`config.mk`:
```
export PLATFORM = ihp-sg13g2
export DESIGN_NAME = uart_tx
export DESIGN_NICKNAME = d
export VERILOG_FILES = /design/src/rtl/uart_tx.sv
export SDC_FILE = /design/constraint.sdc
export NUM_CORES = 1
export LEC_CHECK = 0
export BUFFER_PORTS_ARGS = -buffer_cell sg13g2_buf_4
export CORE_MARGIN = 20
export CORE_UTILIZATION = 50
export DETAILED_ROUTE_END_ITERATION = 10
export PLACE_DENSITY = 0.71
export SYNTH_ARGS = -nofsm -noshare
export SYNTH_HDL_FRONTEND = slang
export SYNTH_SLANG_ARGS = --single-unit
```
`constraint.sdc`:
```
create_clock -name clk -period 2.1 [get_ports clk]
set_input_delay 0.42 -clock clk [delete_from_list [all_inputs] [get_ports clk]]
set_output_delay 0.42 -clock clk [all_outputs]
set_load 0.05 [all_outputs]
```
`src/rtl/uart_tx.sv`:
```
// 8N1-style UART transmitter with a per-frame 16x oversampling tick generator.
// A level-held tx_start must be seen low in IDLE before another frame is accepted.
module uart_tx #(
  parameter int DBIT     = 8,
  parameter int SB_TICK  = 16,
  parameter int BAUD_DIV = 163
) (
  input  logic            clk,
  input  logic            reset,
  input  logic            tx_start,
  input  logic [DBIT-1:0] tx_dato_in,
  output logic            tx,
  output logic            tx_busy,
  output logic            tx_done
);

  localparam int CW   = (BAUD_DIV > 1) ? $clog2(BAUD_DIV) : 1;
  localparam int SMAX = (SB_TICK > 16) ? SB_TICK : 16;
  localparam int SW   = $clog2(SMAX);
  localparam int NW   = (DBIT > 1) ? $clog2(DBIT) : 1;

  typedef enum logic [1:0] {IDLE, START, DATA, STOP} state_t;

  state_t          state_reg, state_next;
  logic [CW-1:0]   cnt_reg, cnt_next;
  logic [SW-1:0]   s_reg, s_next;
  logic [NW-1:0]   n_reg, n_next;
  logic [DBIT-1:0] shreg_reg, shreg_next;
  logic            tx_reg, tx_next;
  logic            done_reg, done_next;
  logic            armed_reg, armed_next;
  logic            tick;
  logic            accept;

  assign tick   = (cnt_reg == CW'(BAUD_DIV - 1));
  assign accept = (state_reg == IDLE) && tx_start && armed_reg;

  always_ff @(posedge clk) begin
    if (reset) begin
      state_reg <= IDLE;
      cnt_reg   <= '0;
      s_reg     <= '0;
      n_reg     <= '0;
      shreg_reg <= '0;
      tx_reg    <= 1'b1;
      done_reg  <= 1'b0;
      armed_reg <= 1'b0;
    end else begin
      state_reg <= state_next;
      cnt_reg   <= cnt_next;
      s_reg     <= s_next;
      n_reg     <= n_next;
      shreg_reg <= shreg_next;
      tx_reg    <= tx_next;
      done_reg  <= done_next;
      armed_reg <= armed_next;
    end
  end

  always_comb begin
    state_next = state_reg;
    s_next     = s_reg;
    n_next     = n_reg;
    shreg_next = shreg_reg;
    tx_next    = tx_reg;
    done_next  = 1'b0;
    armed_next = armed_reg;
    // Restarting the divider on acceptance aligns every bit to the frame start.
    if (accept || tick) cnt_next = '0;
    else                cnt_next = cnt_reg + CW'(1);

    case (state_reg)
      IDLE: begin
        if (!tx_start) armed_next = 1'b1;
        if (accept) begin
          armed_next = 1'b0;
          shreg_next = tx_dato_in;
          state_next = START;
          tx_next    = 1'b0;
          s_next     = '0;
          n_next     = '0;
        end
      end
      START: begin
        if (tick) begin
          if (s_reg == SW'(15)) begin
            state_next = DATA;
            s_next     = '0;
            n_next     = '0;
            tx_next    = shreg_reg[0];
          end else begin
            s_next = s_reg + SW'(1);
          end
        end
      end
      DATA: begin
        if (tick) begin
          if (s_reg == SW'(15)) begin
            s_next = '0;
            if (n_reg == NW'(DBIT - 1)) begin
              state_next = STOP;
              tx_next    = 1'b1;
            end else begin
              shreg_next = shreg_reg >> 1;
              tx_next    = shreg_reg[1];
              n_next     = n_reg + NW'(1);
            end
          end else begin
            s_next = s_reg + SW'(1);
          end
        end
      end
      STOP: begin
        tx_next = 1'b1;
        if (tick) begin
          if (s_reg == SW'(SB_TICK - 1)) begin
            state_next = IDLE;
            s_next     = '0;
            done_next  = 1'b1;
          end else begin
            s_next = s_reg + SW'(1);
          end
        end
      end
      default: state_next = IDLE;
    endcase
  end

  assign tx      = tx_reg;
  assign tx_busy = (state_reg != IDLE);
  assign tx_done = done_reg;

endmodule

```
==> flow_metrics.tcl, run 1 <==
set metrics [dict create \
    clk_latency_ns 0.20 \
    pwr-share-clk 0.197 \
    switchingPower_w 0.000153 \
    grt_pass1_vias 1253 \
    antenna_found_initial 0 \
    grt_first_pass_wirelength_um 7520 \
    synth_cells 166 \
    yosysWarnings 1 \
    drt_iter0_drc 109 \
    path_max_fanout 7 \
    fin_skew_ns 0.00472 \
    antenna_cells 0 \
    clk_pin_slew_ns 0.05 \
    status "completed" \
    start_kind "flip-flop" \
    clock-sinks 28 \
    fmax_mhz 701 \
    cts_tree "done" \
    vdd_drop_max_v 0.00303 \
    hold_buffers 0 \
    fp-row-count 18 \
    tightest_slew_ns 0.332 \
    taps 0 \
    dieArea_mm2 0.0130 \
    finalHoldViolCount 0 \
    p_sw_frac 0.152 \
    wire_per_inst_um 21.2 \
    cts_root_buffer "buf_4" \
    portBuffers 13 \
    cts_setup_buffers 0 \
    cts_buffers 5 \
    syn2layout_area_growth_pct 16.2 \
    coreArea_mm2 0.00500 \
    synth_cell_type_count 25 \
    dr_total_vias 1245 \
    start_util 0.548 \
    path_class "reg -> out" \
    post_synth.cell_area_avg_um2 16.5 \
    fin_crit_ns 1.43 \
    viasPerCell 5.93 \
    multi_input_area_mm2 0.00128 \
    seqCellArea_mm2 0.00137 \
    drt-pass1-iter-count 4 \
    pwr-share-seq 0.741 \
    fp.dieH_um 114 \
    nNetsFinal 223 \
    rsz0062_at_grt "no" \
    routed_wl_um 4460 \
    setup_violations 0 \
    power_density_mw_per_mm2 316 \
    finalCritPeriodShare 0.679 \
    ant_nets 0 \
    grt_usage 0.0532 \
    clock_path_buffers 2 \
    pin_count 14 \
    drv_slew 0 \
    grt_max_degree 9 \
    cap_viol_max_count 0 \
    htree_levels 2 \
    critPathCaptureType "output port" \
    cp.arrival_ns 1.01 \
    power_frac_comb 0.062 \
    relSlewSlack 0.868 \
    synth-seq-cells 28 \
    tns_ns 0 \
    internal-power_w 0.000852 \
    fill_cells 270 \
    drv_fanout 0 \
    synth_area_mm2 0.00274 \
    gr-total-overflow 0 \
    fp.dieW_um 114 \
    hold_path_class "reg -> reg" \
    p_leak_nw 125 \
    drive_gt1_frac 0.110 \
    remaining_drc_errors 0 \
    power_w 0.00101 \
    place.detailed.hpwl_um 3450 \
    place.gp.congestion 0.472 \
    yosysSeqAreaShare 0.501 \
    fin_util 0.637 \
    cts_resized 0 \
    crit_required_ns 1.68 \
]
==> power groups by stage <==
stage / Combinational [W] / Clock, W / Sequential, W
after floorplan: 0.0000392 / 0 / 0.000754
after global placement: 0.0000603 / 0 / 0.000754
after detailed placement: 0.0000613 / 0 / 0.000755
after CTS: 0.0000618 / 0.000207 / 0.000744
after global routing: 0.0000696 / 0.000225 / 0.000745
final: 0.0000625 / 0.000198 / 0.000745
==> cells in the mapped netlist <==
library cell | n | area (µm²)
tiehi | 1 | 7.26
nor3_1 | 17 | 154
and2_1 | 6 | 54.4
nand3b_1 | 1 | 12.7
dfrbpq_1 | 28 | 1370
nand2b_1 | 3 | 27.2
xnor2_1 | 6 | 87.1
a221oi_1 | 1 | 14.5
nand3_1 | 8 | 72.6
nand4_1 | 6 | 65.3
and4_1 | 2 | 29.0
nor2b_2 | 3 | 38.1
nand2_1 | 10 | 72.6
o21ai_1 | 10 | 90.7
nor2_2 | 2 | 21.8
and3_1 | 3 | 38.1
or2_1 | 1 | 9.07
buf_2 | 3 | 27.2
xor2_1 | 2 | 29.0
a21oi_1 | 19 | 172
inv_1 | 6 | 32.7
buf_1 | 3 | 21.8
nor2_1 | 14 | 102
mux2_1 | 9 | 163
a21o_1 | 2 | 25.4
==> logic make-up after synthesis <==
family | count (synthesis) | share of synthesized area
flops | 28 | 0.501
other cells | 1 | 0.00265
simple gates | 76 | 0.254
mux | 9 | 0.0596
buf+inv | 12 | 0.0298
xor+xnor | 8 | 0.0424
compound gates | 32 | 0.111
==> critical path, cell delays in order (launching register included) <==
cell and delay (ns):
dfrbpq_1 0.22, buf_1 0.19, nor2_2 0.10, inv_1 0.13
buf_4 0.17
==> placed cells by master, fill, tap and decap left out, types with 3 or more instances in the layout <==
master | Yosys | routed
nand4_1 | 6 | 6
xnor2_1 | 6 | 6
o21ai_1 | 10 | 10
inv_1 | 6 | 6
dfrbpq_1 | 28 | 28
buf_4 | 0 | 18
and3_1 | 3 | 3
nor2_1 | 14 | 14
tiehi | 1 | 28
nor2b_2 | 3 | 3
nor3_1 | 17 | 17
nand3_1 | 8 | 8
and2_1 | 6 | 6
nand2b_1 | 3 | 3
mux2_1 | 9 | 9
a21oi_1 | 19 | 19
nand2_1 | 10 | 10
buf_1 | 3 | 5
==> metal layers <==
| layer | share of wire | wire, µm | GRT usage |
|---|---|---|---|
| Metal2 | 0.56 | 2490 | 0.147 |
| Metal3 | 0.40 | 1760 | 0.0747 |
| Metal4 | 0.045 | 199 | 0.00113 |
| Metal5 | 0 | 0 | 0 |
==> final cells by class <==
cell class,instances,area share
Sequential cell,28,0.431
Tie cell,28,0.0638
Timing Repair Buffer,18,0.0707
Clock buffer,5,0.0228
Inverter,6,0.0103
Multi-Input combinational cell,125,0.402
==> final timing paths <==
path	cells past startpoint	endpoint	slack (ns)	start
worst min-delay path	2	shreg_reg[4]	0.30	shreg_reg[4]
worst min register to register	2	shreg_reg[4]	0.30	shreg_reg[4]
worst max register to register	6	shreg_reg[6]	0.71	state_reg[1]
worst max-delay path	4	tx_busy	0.67	state_reg[1]
==> per-stage QoR <==
step           setup WS, ns  cells  area (µm²)  hold WS [ns]
2_1_floorplan         0.945    193        2940         0.270
4_1_cts               0.683    210        3180         0.300
3_3_place_gp          0.776    205        3110         0.282
3_5_place_dp          0.738    205        3110         0.287
6_report              0.673    210        3180         0.298
5_1_grt               0.534    210        3180         0.319
No activity file was read; power rests on OpenSTA's default activity.
==> run 2, diff against run 1 <==
--- a/config.mk
+++ b/config.mk
@@ -9,7 +9,7 @@
 export CORE_MARGIN = 20
 export CORE_UTILIZATION = 50
 export DETAILED_ROUTE_END_ITERATION = 10
-export PLACE_DENSITY = 0.71
+export PLACE_DENSITY = 0.74
 export SYNTH_ARGS = -nofsm -noshare
 export SYNTH_HDL_FRONTEND = slang
 export SYNTH_SLANG_ARGS = --single-unit
==> constraint.sdc (replaced) <==
create_clock -name clk -period 1.3 [get_ports clk]
set_input_delay 0.26 -clock clk [delete_from_list [all_inputs] [get_ports clk]]
set_output_delay 0.26 -clock clk [all_outputs]
set_load 0.05 [all_outputs]
==> flow_metrics.tcl, run 2 (synthesis results as in run 1) <==
set metrics [dict create \
    start_util 0.548 \
    fin_crit_ns 1.21 \
    fmax_mhz 828 \
    hold_buffers 0 \
    routed_wl_um 4480 \
    remaining_drc_errors 0 \
    dieArea_mm2 0.0130 \
    drt-pass1-iter-count 4 \
    fp-row-count 18 \
    htree_levels 2 \
    metal4_usage 0 \
    place_ws_ns 0.0771 \
    clock_path_buffers 2 \
    cts_root_buffer "buf_4" \
    clock-sinks 28 \
    fin_skew_ns 0.00473 \
    reg2reg_slack_ns 0.09 \
    place.gp.congestion 0.477 \
    cap_viol_max_count 0 \
    finalWorstSetupSlack_ns 0.0929 \
    drive_gt1_frac 0.115 \
    r2r_start "cnt_reg[5]" \
    path_buf_inv 2 \
    drv_slew 0 \
    path_class "reg -> reg" \
    status "completed" \
    wl_metal4_um 112 \
    nNetsFinal 231 \
    critPathCaptureType "flip-flop" \
    tns_ns 0 \
    clk_latency_ns 0.20 \
    syn2layout_area_growth_pct 18.8 \
    grt_pass1_vias 1261 \
    seqCellArea_mm2 0.00137 \
    pin_count 14 \
    slowest_stage "dfrbpq_1" \
    tightest_slew_ns 0.330 \
    relSlewSlack 0.869 \
    gr-total-overflow 0 \
    r2r_end "shreg_reg[4]" \
    cts_buffers 5 \
    multi_input_area_mm2 0.00128 \
    finalCritPeriodShare 0.929 \
    cts_tree "done" \
    clk_pin_slew_ns 0.05 \
    viasPerCell 5.82 \
    fp.dieW_um 114 \
    route.metal3.wl_um 1860 \
    fin_area_mm2 0.00326 \
    place.detailed.hpwl_um 3510 \
    crit_family "simple AND/OR/NAND/NOR gates" \
    grt.metal2_usage 0.137 \
    drt_iter0_drc 51 \
    wirelength_metal2_um 2500 \
    grt_busiest_layer "Metal2" \
    grt_usage 0.0510 \
    antenna_found_initial 0 \
    wire_per_inst_um 20.5 \
    cp.arrival_ns 1.27 \
    grt_first_pass_wirelength_um 7310 \
    holdPathStages 2 \
    coreArea_mm2 0.00500 \
    power_density_mw_per_mm2 502 \
    taps 0 \
    layout_common_cells "dfrbpq_1 (28), tiehi (28), buf_4 (19)" \
    finalHoldViolCount 0 \
    grt_util_metal3 0.0747 \
    setup_violations 0 \
    fp.dieH_um 114 \
    hold_path_class "in -> reg" \
    crit_chain "nor2b_2 -> nand4_1 -> buf_4 -> o21ai_1 -> buf_1 -> a21oi_1 -> nor3_1" \
    ff2ff_path_depth 7 \
    p_leak_nw 122 \
    whs_endpoint "shreg_reg[5]" \
    cpPeakStageDelay_ns 0.22 \
    rsz0062_at_grt "no" \
    fill_cells 261 \
    start_kind "flip-flop" \
    grt_max_degree 9 \
    path_max_fanout 7 \
    antenna_cells 0 \
    dr_total_vias 1269 \
    crit_required_ns 1.37 \
    placed_cell_area_mm2 0.00316 \
    ant_nets 0 \
    portBuffers 13 \
    vdd_drop_max_v 0.00471 \
    min-delay-start "reset" \
    worstSetupPathDepth 7 \
    drv_fanout 0 \
]
==> run 2: cell count changes in the layout (fill, tap and decap cells not counted), sizes merged <==
cell and delta:
buf +8
==> run 2: metal layers <==
metal   share of wire  vias to the layer above
Metal5              0                        -
Metal4          0.025                        0
Metal3           0.42                       33
Metal2           0.56                      554
Metal1              -                      682
==> run 2: worst max-delay path by stage <==
stage / startpoint / endpoint / slack [ns]
after floorplan: state_reg[1] / shreg_reg[7] / 0.14
after global placement: cnt_reg[5] / shreg_reg[6] / 0.11
after detailed placement: cnt_reg[1] / s_reg[2] / 0.08
after CTS: cnt_reg[1] / s_reg[2] / 0.03
after global routing: cnt_reg[1] / shreg_reg[4] / 0.02
final: cnt_reg[5] / shreg_reg[4] / 0.09
==> run 2: repair_timing <==
item | CTS | global route
setup endpoints to repair | 0 | 12
resized for setup | 0 | 1
setup buffers | 0 | 1
==> run 2: final cells by class <==
class                      instances  share of cell area
clock buffer                       5              0.0223
inverter                           6              0.0100
multi-input combinational        125               0.395
sequential                        28               0.421
tie                               28              0.0624
timing repair buffer              26              0.0892
==> run 2: stage by stage <==
step,hold slack (ns),utilization,cells,power (W)
final,0.214,0.651,218,0.00163
after global routing,0.208,0.651,218,0.00168
after CTS,0.213,0.647,217,0.00163
after detailed placement,0.286,0.633,212,0.00132
after global placement,0.281,0.633,212,0.00132
after floorplan,0.270,-,193,0.00128
==> run 2: where the power goes <==
part           total (W)  switching [W]  internal [W]
Combinational   0.000103      0.0000560     0.0000469
Sequential       0.00120      0.0000145       0.00119
Clock           0.000326       0.000183      0.000143
==> run 3, diff against run 2 <==
==> constraint.sdc (replaced) <==
create_clock -name clk -period 1.1 [get_ports clk]
set_input_delay 0.22 -clock clk [delete_from_list [all_inputs] [get_ports clk]]
set_output_delay 0.22 -clock clk [all_outputs]
set_load 0.05 [all_outputs]
==> flow_metrics.tcl, run 3 (synthesis results as in run 1) <==
set metrics [dict create \
    violations "negative setup slack" \
    wire_per_inst_um 20.6 \
    cts_buffers 5 \
    pwr-share-clk 0.192 \
    reg2reg_slack_ns -0.007 \
    finalCritPeriodShare 1.01 \
    start_kind "flip-flop" \
    grt_pass1_vias 1287 \
    ff2ff_path_depth 6 \
    clk_latency_ns 0.20 \
    cp.arrival_ns 1.17 \
    coreArea_mm2 0.00500 \
    r2r_start "state_reg[0]" \
    clock_path_buffers 2 \
    grt_usage 0.0540 \
    tightest_slew_ns 0.387 \
    drt_iter0_drc 60 \
    tns_ns -0.00718 \
    drt-pass1-iter-count 4 \
    remaining_drc_errors 0 \
    drv_slew 0 \
    finalHoldViolCount 0 \
    clock-sinks 28 \
    multi_input_area_mm2 0.00136 \
    place.detailed.hpwl_um 3520 \
    fin_skew_ns 0.00711 \
    grt_max_degree 9 \
    p_sw_frac 0.154 \
    fin_crit_ns 1.11 \
    cts_root_buffer "buf_4" \
    fp.dieW_um 114 \
    portBuffers 13 \
    fmax_mhz 903 \
    fin_cells 230 \
    routed_wl_um 4740 \
    antenna_cells 0 \
    holdPathStages 2 \
    start_util 0.548 \
    gr-total-overflow 0 \
    layout_common_cells "tiehi (28), dfrbpq_1 (25), buf_4 (21)" \
    clk_pin_slew_ns 0.05 \
    fp-row-count 18 \
    fill_cells 253 \
    seqCellArea_mm2 0.00138 \
    dp.cells 220 \
    power_frac_comb 0.077 \
    place.gp.congestion 0.475 \
    ant_nets 0 \
    nNetsFinal 243 \
    cp-endpoint "shreg_reg[1]" \
    r2r_end "shreg_reg[1]" \
    final_common_cell "tiehi" \
    status "finished, violations left" \
    timing.critical_path.from "state_reg[0]" \
    fp.dieH_um 114 \
    internal-power_w 0.00164 \
    htree_levels 2 \
    antenna_found_initial 0 \
    dr_total_vias 1272 \
    drv_fanout 0 \
    pwr-share-seq 0.731 \
    dieArea_mm2 0.0130 \
    setup_violations 1 \
    taps 0 \
    critPathCaptureType "flip-flop" \
    p_leak_nw 112 \
    power_w 0.00194 \
    cap_viol_max_count 0 \
    grt_first_pass_wirelength_um 7760 \
    vdd_drop_max_v 0.00291 \
    rsz0062_at_grt "yes" \
    switchingPower_w 0.000300 \
    syn2layout_area_growth_pct 26.7 \
    drive_gt1_frac 0.230 \
    path_max_fanout 8 \
    cts_tree "done" \
    crit_required_ns 1.16 \
    viasPerCell 5.53 \
    finalWorstSetupSlack_ns -0.00718 \
    power_density_mw_per_mm2 560 \
    path_class "reg -> reg" \
    relSlewSlack 0.846 \
    pin_count 14 \
    hold_path_class "in -> reg" \
]
==> run 3: changes by cell type in the layout (fill, tap and decap cells not counted), moves of 3 or more <==
cell and delta:
dfrbpq_1 -3, buf_2 +6, buf_1 +3, nor3_1 -8, dfrbpq_2 +3, nor3_2 +8
==> run 3: how the worst min path moves through the flow <==
stage,start,to,slack (ns)
after floorplan,shreg_reg[2],shreg_reg[2],0.27
after global placement,shreg_reg[5],shreg_reg[5],0.28
after detailed placement,shreg_reg[3],shreg_reg[3],0.29
after CTS,reset,shreg_reg[5],0.16
after global routing,reset,shreg_reg[5],0.15
final,reset,shreg_reg[5],0.17
==> run 3: final cells by class <==
cell class	instances	area share
inverter	6	0.00993
clock buffer	5	0.0209
multi-input combinational	125	0.393
timing repair buffer	38	0.121
sequential	28	0.397
tie	28	0.0585
==> run 3: metrics by stage <==
stage	hold WS, ns	worst slack, ns	cell area (µm²)	utilization
finish	0.171	-0.00718	3470	0.695
global route	0.155	-0.120	3470	0.695
CTS	0.163	0.00104	3320	0.664
detailed placement	0.288	-0.0210	3230	0.647
global placement	0.282	0.0221	3230	0.647
floorplan	0.270	0.0134	2940	-
==> run 3: timing repair <==
| item | in CTS | in global routing |
|---|---|---|
| endpoints found under the setup margin | 8 | 20 |
| gates resized for setup | 5 | 21 |
| hold buffers | 0 | 0 |
| pin swaps | 0 | 9 |
| setup buffers | 0 | 5 |
==> run 3: layer usage <==
metal	wire, µm	global-route usage	vias to the layer above
Metal1	-	-	706
Metal2	2730	0.142	542
Metal3	1890	0.0812	24
Metal4	128	0.000754	0
Metal5	0	0	-
==> run 3: worst max-delay path, stage by stage (launching register included) <==
cell      delay, ns
dfrbpq_2       0.24
nor2_2         0.09
inv_2          0.05
nor2_1         0.05
a21oi_1        0.31
nor3_1         0.13
nor3_1         0.11
==> run 3: power by group through the flow <==
stage / logic [W] / registers, W / clock network (W)
floorplan: 0.0000751 / 0.00144 / 0
global placement: 0.000126 / 0.00144 / 0
detailed placement: 0.000129 / 0.00144 / 0
CTS: 0.000131 / 0.00142 / 0.000391
global route: 0.000165 / 0.00142 / 0.000434
finish: 0.000149 / 0.00142 / 0.000374
